[config.mk]
export PLATFORM = ihp-sg13g2
export DESIGN_NAME = k051962_rom_slot_arbiter
export DESIGN_NICKNAME = d
export VERILOG_FILES = /design/src/rtl/k051962_pkg.sv /design/src/rtl/k051962_slot_ctr.sv /design/src/rtl/k051962_rom_slot_arbiter.sv
export SDC_FILE = /design/constraint.sdc
export NUM_CORES = 1
export LEC_CHECK = 0
export CORE_MARGIN = 22
export CORE_UTILIZATION = 50
export CTS_CLUSTER_SIZE = 5
export DETAILED_ROUTE_END_ITERATION = 10
export DONT_BUFFER_PORTS = 1
export PLACE_DENSITY = 0.67
export SYNTH_ARGS = -nofsm -noshare
export SYNTH_HDL_FRONTEND = slang
export SYNTH_SLANG_ARGS = --single-unit
[constraint.sdc]
create_clock -name i_ck -period 2.45 [get_ports i_ck]
set_clock_uncertainty 0.1 [all_clocks]
set_input_delay 0.3675 -clock i_ck [delete_from_list [all_inputs] [get_ports i_ck]]
set_output_delay 0.3675 -clock i_ck [all_outputs]
set_load 0.005 [all_outputs]
[src/rtl/k051962_pkg.sv]
// Shared types and helpers for the k051962 tile-ROM slot arbiter.
package k051962_pkg;
  localparam int SLOT_W    = 3;
  localparam int NSLOT     = 8;
  localparam int MAX_LAYER = 3;

  typedef enum logic [1:0] {IDLE, WAIT, ACCESS, DONE} cpu_st_t;

  // One-hot layer owning the pair that contains 'slot'; all-zero means CPU-eligible.
  function automatic logic [MAX_LAYER-1:0] pair_owner(
    input logic [SLOT_W-1:0]    slot,
    input logic [MAX_LAYER-1:0] lyr_en,
    input int                   nlayer
  );
    logic [1:0] p;
    pair_owner = '0;
    p = slot[SLOT_W-1:1];
    if ((int'(p) < nlayer) && lyr_en[p]) pair_owner[p] = 1'b1;
  endfunction
endpackage

[src/rtl/k051962_slot_ctr.sv]
// 3-bit character slot counter: advances on pixel enable, load-to-zero wins over increment.
module k051962_slot_ctr
  import k051962_pkg::*;
(
  input  logic              i_ck,
  input  logic              i_cl,
  input  logic              i_en,
  input  logic              i_ld0,
  output logic [SLOT_W-1:0] o_slot,
  output logic [SLOT_W-1:0] o_slot_nxt
);
  logic [SLOT_W-1:0] r_slot;
  logic [SLOT_W-1:0] w_inc;

  always_comb begin
    w_inc      = (r_slot == SLOT_W'(NSLOT - 1)) ? '0 : r_slot + SLOT_W'(1);
    o_slot_nxt = i_ld0 ? '0 : w_inc;
  end

  always_ff @(posedge i_ck) begin
    if (i_cl)      r_slot <= '0;
    else if (i_en) r_slot <= o_slot_nxt;
  end

  assign o_slot = r_slot;
endmodule

[src/rtl/k051962_rom_slot_arbiter.sv]
// Tile-ROM bus slot scheduler: layer pairs get shift-register fetches, leftover pairs go
// to a 4-phase CPU request/ack port.
module k051962_rom_slot_arbiter
  import k051962_pkg::*;
#(
  parameter int NLAYER       = 3,
  parameter int CPU_WAIT_MAX = 15
) (
  input  logic              i_ck,
  input  logic              i_cl,
  input  logic              i_pxce,
  input  logic              i_hld,
  input  logic [NLAYER-1:0] i_lyr_en,
  input  logic              i_cpu_req,
  output logic              o_cpu_ack,
  output logic              o_cpu_wait,
  output logic [NLAYER-1:0] o_gnt,
  output logic              o_gnt_cpu,
  output logic              o_rom_oe,
  output logic [NLAYER-1:0] o_sr_ld,
  output logic [SLOT_W-1:0] o_slot,
  output logic              o_err_to
);
  cpu_st_t r_st, w_st_nxt;

  logic                 r_hld_arm;
  logic [7:0]           r_wcnt;
  logic [NLAYER-1:0]    r_gnt, r_sr_ld;
  logic                 r_gnt_cpu, r_cpu_wait, r_cpu_ack, r_rom_oe, r_err_to;

  logic [SLOT_W-1:0]    w_slot, w_slot_nxt;
  logic [MAX_LAYER-1:0] w_en_pad, w_own_full;
  logic [NLAYER-1:0]    w_own, w_gnt_n, w_sr_ld_n;
  logic                 w_enter_even, w_leave_odd, w_acc_cont, w_wait_px;
  logic                 w_gnt_cpu_n, w_cpu_wait_n, w_cpu_ack_n, w_rom_oe_n;
  logic [7:0]           w_wcnt_inc;

  k051962_slot_ctr u_slot_ctr (
    .i_ck       (i_ck),
    .i_cl       (i_cl),
    .i_en       (i_pxce),
    .i_ld0      (i_hld | r_hld_arm),
    .o_slot     (w_slot),
    .o_slot_nxt (w_slot_nxt)
  );

  always_comb begin
    w_en_pad               = '0;
    w_en_pad[NLAYER-1:0]   = i_lyr_en;
    w_own_full             = pair_owner(w_slot_nxt, w_en_pad, NLAYER);
    w_own                  = w_own_full[NLAYER-1:0];
    w_enter_even           = i_pxce & ~w_slot_nxt[0];
    w_leave_odd            = i_pxce & w_slot[0];
    // An even-to-even step while in ACCESS is an HLD restart: the CPU keeps the new pair.
    w_acc_cont             = (r_st == ACCESS) & i_pxce & ~w_slot[0];
    w_wait_px              = (r_st == WAIT) & i_pxce;
    w_wcnt_inc             = r_wcnt + 8'd1;
  end

  // FSM: state register
  always_ff @(posedge i_ck) begin
    if (i_cl) r_st <= IDLE;
    else      r_st <= w_st_nxt;
  end

  // FSM: next state
  always_comb begin
    w_st_nxt = r_st;
    case (r_st)
      IDLE:    if (i_cpu_req) w_st_nxt = WAIT;
      WAIT:    if (!i_cpu_req)                  w_st_nxt = IDLE;
               else if (w_enter_even && !(|w_own)) w_st_nxt = ACCESS;
      ACCESS:  if (w_leave_odd) w_st_nxt = DONE;
      DONE:    if (!i_cpu_req) w_st_nxt = IDLE;
      default: w_st_nxt = IDLE;
    endcase
  end

  // FSM: outputs, decoded from the next state so they register in step with it
  always_comb begin
    w_gnt_cpu_n  = (w_st_nxt == ACCESS);
    w_cpu_wait_n = (w_st_nxt == WAIT);
    w_cpu_ack_n  = (w_st_nxt == DONE);
    w_gnt_n      = r_gnt;
    if (w_enter_even) w_gnt_n = w_acc_cont ? '0 : w_own;
    w_sr_ld_n    = w_leave_odd ? r_gnt : '0;
    w_rom_oe_n   = (|w_gnt_n) | w_gnt_cpu_n;
  end

  always_ff @(posedge i_ck) begin
    if (i_cl) begin
      r_hld_arm  <= 1'b0;
      r_wcnt     <= '0;
      r_err_to   <= 1'b0;
      r_gnt      <= '0;
      r_sr_ld    <= '0;
      r_gnt_cpu  <= 1'b0;
      r_cpu_wait <= 1'b0;
      r_cpu_ack  <= 1'b0;
      r_rom_oe   <= 1'b0;
    end else begin
      if (i_pxce)     r_hld_arm <= 1'b0;
      else if (i_hld) r_hld_arm <= 1'b1;

      if ((w_st_nxt == IDLE) && (r_st != IDLE))
        r_wcnt <= '0;
      else if (w_wait_px && (r_wcnt != 8'(CPU_WAIT_MAX)))
        r_wcnt <= w_wcnt_inc;

      if (w_wait_px && (w_wcnt_inc == 8'(CPU_WAIT_MAX))) r_err_to <= 1'b1;

      r_gnt      <= w_gnt_n;
      r_sr_ld    <= w_sr_ld_n;
      r_gnt_cpu  <= w_gnt_cpu_n;
      r_cpu_wait <= w_cpu_wait_n;
      r_cpu_ack  <= w_cpu_ack_n;
      r_rom_oe   <= w_rom_oe_n;
    end
  end

  assign o_slot     = w_slot;
  assign o_gnt      = r_gnt;
  assign o_sr_ld    = r_sr_ld;
  assign o_gnt_cpu  = r_gnt_cpu;
  assign o_cpu_wait = r_cpu_wait;
  assign o_cpu_ack  = r_cpu_ack;
  assign o_rom_oe   = r_rom_oe;
  assign o_err_to   = r_err_to;
endmodule

# Word-level counts from Yosys, hierarchy flattened

Cells that the tools add are included.

Multiplexer cells: 15
Equal/unequal tests: 9
Add/sub/neg operators: 2
Order comparisons: 3
Reductions and logical operators: 15
Shift-type cells: 0
Multipliers: 0
Bitwise gates (word level): 10
Divide/modulo/power cells: 0

Operators with widths:

| kind                | count |
|---|---|
| $mux 3              | 5 |
| $mux 2              | 5 |
| $add 8x1->8 const B | 1 |
| $eq 2x2->1 const B  | 4 |
| $eq 8x4->1 const B  | 1 |
| $ne 8x4->1 const B  | 1 |
| $pmux 2 s4          | 1 |
| $logic_and 1x1->1   | 6 |
| $reduce_or 2->1     | 3 |
| $reduce_or 3->1     | 2 |
| $and 1x1->1         | 5 |
| $eq 2x1->1 const B  | 2 |
| $logic_not 2->1     | 2 |
| $add 3x1->3 const B | 1 |
| $eq 3x3->1 const B  | 1 |
| $lt 2x3->1 const B  | 1 |
| $not 1->1           | 3 |
| $bmux 1 s2          | 1 |
| $demux 1 s2         | 1 |
| $ge 2x1->1 const B  | 1 |
| $lt 2x2->1 const B  | 1 |
| $mux 1              | 2 |
| $or 1x1->1          | 2 |
| $reduce_bool 2->1   | 1 |
| $logic_not 1->1     | 1 |

Memories: 0
Latch bits: 0
Output and inout bits: 14
Bits in writable memories: 0
Flip-flop bits (word level): 25
Input port bits: 8
ROM bits: 0

# Logic depth before layout (Yosys ltp)

Word-level depth: 17
Depth in mapped cells: 6
Gate-level depth less buffers: 5

# Cells and area by module

A second synthesis with hierarchy kept.

Cells, all modules: 133
Area total of the unflattened synthesis: 2246.1 um2

Modules (own cells, without submodules):

| module                   | cells each | seq. area each (um2) | instances | area an instance (um2) |
|---|---|---|---|---|
| k051962_rom_slot_arbiter | 110        | 1077.8               | 1         | 1906.9 |
| k051962_slot_ctr         | 23         | 147.0                | 1         | 339.3 |

# Worst setup path before layout

Ideal clock, no wire load.

Kind: input to register
Start point: input i_pxce
End point: register r_wcnt[3]
Setup slack: 1.279 ns
Cell stages on the path: 6
Data required time: 2.228 ns
Data arrival time: 0.948 ns
Cell sequence: buf_4 nand2_1 nor2_2 nand4_1 xor2_1 nor2_1

Word-level cells in the longest chain between the ends: 8

Ends and longest elaborated chain:

| item                             | line                            | RTL |
|---|---|---|
| start: declaration               | k051962_rom_slot_arbiter.sv:11  | `input logic i_pxce,` |
| $and 1x1->1                      | k051962_rom_slot_arbiter.sv:52  | `w_enter_even = i_pxce & ~w_slot_nxt[0];` |
| $logic_and 1x1->1                | k051962_rom_slot_arbiter.sv:72  | `else if (w_enter_even && !(\|w_own)) w_st_nxt = ACCESS;` |
| $mux 2                           | k051962_rom_slot_arbiter.sv:72  |  |
| $mux 2                           | k051962_rom_slot_arbiter.sv:71  | `WAIT: if (!i_cpu_req) w_st_nxt = IDLE;` |
| $pmux 2 s4                       | k051962_rom_slot_arbiter.sv:69  | `case (r_st)` |
| $logic_not 2->1                  | k051962_rom_slot_arbiter.sv:105 | `if ((w_st_nxt == IDLE) && (r_st != IDLE))` |
| $logic_and 1x1->1                | k051962_rom_slot_arbiter.sv:105 |  |
| $reduce_or 2->1 (no source line) | -                               |  |
| end signal: assignment           | k051962_rom_slot_arbiter.sv:108 | `r_wcnt <= w_wcnt_inc;` |
| end: declaration                 | k051962_rom_slot_arbiter.sv:27  | `logic [7:0] r_wcnt;` |

Several ways; a longest one is shown, not always the timed one.
A chain may end at the register's enable or synchronous reset.

# Worst setup path after layout

Start point: register u_slot_ctr.r_slot[1], in the netlist u_slot_ctr.o_slot[1]
End point: register r_st[0]

Word-level cells in the longest chain between the ends: 14

Ends and longest elaborated chain:

| item                                                           | line                           | RTL |
|---|---|---|
| start: declaration                                             | k051962_slot_ctr.sv:12         | `logic [SLOT_W-1:0] r_slot;` |
| start signal: assignment                                       | k051962_slot_ctr.sv:22         | `else if (i_en) r_slot <= o_slot_nxt;` |
| $add 3x1->3 or $eq 3x3->1 (tied branches)                      | k051962_slot_ctr.sv:16         | `w_inc = (r_slot == SLOT_W'(NSLOT - 1)) ? '0 : r_slot + SLOT_W'(1);` |
| $mux 3 (*)                                                     | k051962_slot_ctr.sv:16         |  |
| $mux 3 (*)                                                     | k051962_slot_ctr.sv:17         | `o_slot_nxt = i_ld0 ? '0 : w_inc;` |
| $lt 2x3->1 (implied by the code) or $ge 2x1->1 (tied branches) | k051962_pkg.sv:18              | `if ((int'(p) < nlayer) && lyr_en[p]) pair_owner[p] = 1'b1;` |
| $logic_and 1x1->1 (implied by the code)                        | k051962_pkg.sv:18              |  |
| $mux 1 (implied by the code)                                   | k051962_pkg.sv:18              |  |
| $demux 1 s2                                                    | k051962_pkg.sv:18              |  |
| $mux 3                                                         | k051962_pkg.sv:18              |  |
| $reduce_or 3->1                                                | k051962_rom_slot_arbiter.sv:72 |  |
| $logic_not 1->1                                                | k051962_rom_slot_arbiter.sv:72 |  |
| $logic_and 1x1->1 (*)                                          | k051962_rom_slot_arbiter.sv:72 |  |
| $mux 2 (*)                                                     | k051962_rom_slot_arbiter.sv:72 |  |
| $mux 2 (*)                                                     | k051962_rom_slot_arbiter.sv:71 |  |
| $pmux 2 s4 (*)                                                 | k051962_rom_slot_arbiter.sv:69 |  |
| end signal: assignment                                         | k051962_rom_slot_arbiter.sv:63 | `else r_st <= w_st_nxt;` |
| end: declaration                                               | k051962_rom_slot_arbiter.sv:24 | `cpu_st_t r_st, w_st_nxt;` |

Mark *: on every way between the ends. The rest lies on a longest branch, timed or not. The select of a mux whose other input is x is not followed.

==> impl_metrics.csv <==
group,metric,value,unit
run,maxCapViolations,0,
global_routing,grt_max_degree,15,
floorplan,die_w,113,um
outcome,status,"completed",
critical_path,critPathTopFamily,"compound AO/OA/AOI/OAI gates",
critical_path,crit_path_max_fanout,6,
critical_path,path_buf_inv,1,
layout,fin_util,0.547,
floorplan,nWellTaps,0,
floorplan,die_h,113,um
critical_path,required,2.46,ns
floorplan,dieArea,12800,um^2
logic_synthesis,avgSynthCellArea,16.6,um^2
logic_synthesis,synthTopCellsByCount,"dfrbpq_1, nor2_1, a21oi_1",
detailed_routing,wl_metal4,105,um
logic_synthesis,synth.most_common_cell,"dfrbpq_1",
critical_path,slowest_delay,0.27,ns
logic_synthesis,synth_xor_area_frac,0.0486,
logic_synthesis,yosysTopAreaCell,"dfrbpq_1",
logic_synthesis,synthCells,144,
pwr,powerDensity,284,nW/um^2
placed_design,dp_hpwl,2.91,mm
logic_synthesis,synth.ff_latch_count,25,
detailed_routing,wl_per_cell,21.6,um
clock_tree,ctsHoldBuffers,0,
logic_synthesis,synth_top_area_share,0.513,
floorplan,initial_utilization,0.511,
clock_tree,cts_tree,"built",
timing,drv_fanout,0,
detailed_routing,avgViaCountPerCell,5.97,
detailed_routing,vias,1026,
placed_design,io_buffer_count,0,
timing,tns,0,ns
logic_synthesis,ys_seq_area_frac,0.513,
logic_synthesis,ys_warn_count,1,
clock_tree,post-cts-setup-buffers,0,
timing,rsz0062_at_grt,"no",
timing,post-route-period-util,0.554,
logic_synthesis,yosys.area_share.simple,0.276,
timing,max_slew_margin,0.899,
clock_tree,clk_latency,0.21,ns
clock_tree,clk_pin_slew,0.08,ns
global_routing,grt.overflow.total,0,
layout,n_antenna_cell,0,
pwr,leakagePower,135,nW
detailed_routing,antenna_left,0,
timing,fmax,737,MHz
pwr,peakVddDrop,0.00289,V
critical_path,slowest_stage,"a221oi_1",
clock_tree,cts.sinks,25,
detailed_routing,drc,0,
critical_path,cp.depth,6,
detailed_routing,firstDrtPassIters,4,
worst_hold_path,min_path_cells,1,
logic_synthesis,synth_mux_area_frac,0,
clock_tree,cts_resized,0,
layout,finalInstanceArea,2550,um^2
global_routing,grt-busiest-layer,"Metal2",
critical_path,crit_type,"flip-flop to flip-flop",
detailed_routing,metal3_wirelength,1.47,mm
floorplan,rows,18,
global_routing,metal4_usage,0.000386,
critical_path,cp-end-kind,"flip-flop",
clock_tree,cts_made_buffers,5,
detailed_routing,drt-total-wl,3.72,mm
critical_path,cp-start-kind,"flip-flop",
worst_hold_path,worstHoldPathType,"input pin to flip-flop",
layout,syn2layout_area_growth,6.99,%
logic_synthesis,ys.flop_type,"dfrbpq_1",
critical_path,crit_arrival,1.36,ns
logic_synthesis,synth_area_leaders,"dfrbpq_1, a21oi_1, nor2_1",
floorplan,pin_count,22,
detailed_routing,drt-metal2-wl,2.14,mm
critical_path,cp_cell_sequence,"buf_1, or3_1, nand3_1, a221oi_1, nand2_2, a21o_1",
clock_tree,cts_root_buf,"buf_2",
timing,setup_violations,0,
placed_design,place_area,2490,um^2
logic_synthesis,synth_comb_area_leader,"simple AND/OR/NAND/NOR gates",
global_routing,grtUsagemetal3,0.0587,
floorplan,coreArea,4670,um^2
logic_synthesis,synth_cell_types,29,
timing,min_period,1.36,ns
clock_tree,htree_num_levels,2,
global_routing,grtUsageTotal,0.0425,
timing,hold_viol,0,
logic_synthesis,syn-cell-area,2390,um^2
global_routing,use_metal2,0.119,
logic_synthesis,synth_compound_area_frac,0.103,
placed_design,place.gp.congestion,0.475,
global_routing,grt_pass1_wl,5.83,mm
critical_path,worstRegToRegCells,6,
detailed_routing,drt_iter0_drc,78,
clock_tree,cts_buffer_depth,2,
timing,drv_slew,0,
global_routing,grt_antenna_before_repair,0,
timing,tightest_slew,0.254,ns
global_routing,grt_pass1_vias,917,
layout,drive_gt1_frac,0.0581,
layout,nets,179,
state kept, by name, summed over array words and instances, names as in the netlist:
signal,cells
o_cpu_wait,1
o_err_to,1
o_rom_oe,1
o_gnt,3
o_cpu_ack,1
o_sr_ld,3
r_st,2
u_slot_ctr.o_slot,3
r_hld_arm,1
o_gnt_cpu,1
r_wcnt,8
logic make-up (layout without fill, tap and decap cells):
kind of cell,after synthesis,after routing
flops,25,25
compound gates,24,24
buf+inv,15,19
xor+xnor,8,8
simple gates,71,71
other cells,1,25
routing by layer:
layer,part of all wire,vias up
Metal2,0.58,451
Metal3,0.40,34
Metal4,0.028,0
Metal5,0,-
Metal1,-,541
final cells by class:
cell class	count	area [um^2]
Clock buffer	5	45.4
Clock inverter	3	16.3
Fill cell	289	2120
Inverter	8	43.5
Multi-Input combinational cell	103	1020
Sequential cell	25	1220
Tie cell	25	181
Timing Repair Buffer	3	21.8
final timing paths:
check                            start                   end  slack, ns
hold / removal                    i_cl  u_slot_ctr.o_slot[2]       0.10
setup / recovery  u_slot_ctr.o_slot[1]               r_st[0]       1.09
hold reg to reg               o_gnt[2]            o_sr_ld[2]       0.22
setup reg to reg  u_slot_ctr.o_slot[1]               r_st[0]       1.09
per-stage QoR:
| step | hold slack, ns | setup slack (ns) | std cells | power, W |
|---|---|---|---|---|
| after floorplan | 0.176 | 1.28 | 168 | 0.000603 |
| after global placement | 0.205 | 1.11 | 164 | 0.000606 |
| after detailed placement | 0.212 | 1.12 | 164 | 0.000607 |
| after CTS | 0.105 | 1.10 | 172 | 0.000732 |
| after global routing | 0.0799 | 0.948 | 172 | 0.000750 |
| final | 0.103 | 1.09 | 172 | 0.000725 |
placed cells by master, fill, tap and decap left out, drive strengths merged:
cell / n
dfrbpq: 25
tiehi: 25
nor2: 16
a21oi: 12
inv: 11
nand2: 9
and2: 8
nand2b: 8
nand3: 8
nor3: 8
buf: 8
nand4: 6
xor2: 5
a22oi: 4
o21ai: 3
or3: 3
a21o: 3
xnor2: 3
nand3b: 2
a221oi: 2
and3: 1
or2: 1
nor4: 1
power by group:
part / internal, W / switching, W
sequential: 0.000556 / 0.00000518
combinational: 0.0000128 / 0.0000217
clock: 0.0000448 / 0.0000850
total: 0.000613 / 0.000112
No activity file was read; power rests on OpenSTA's default activity.
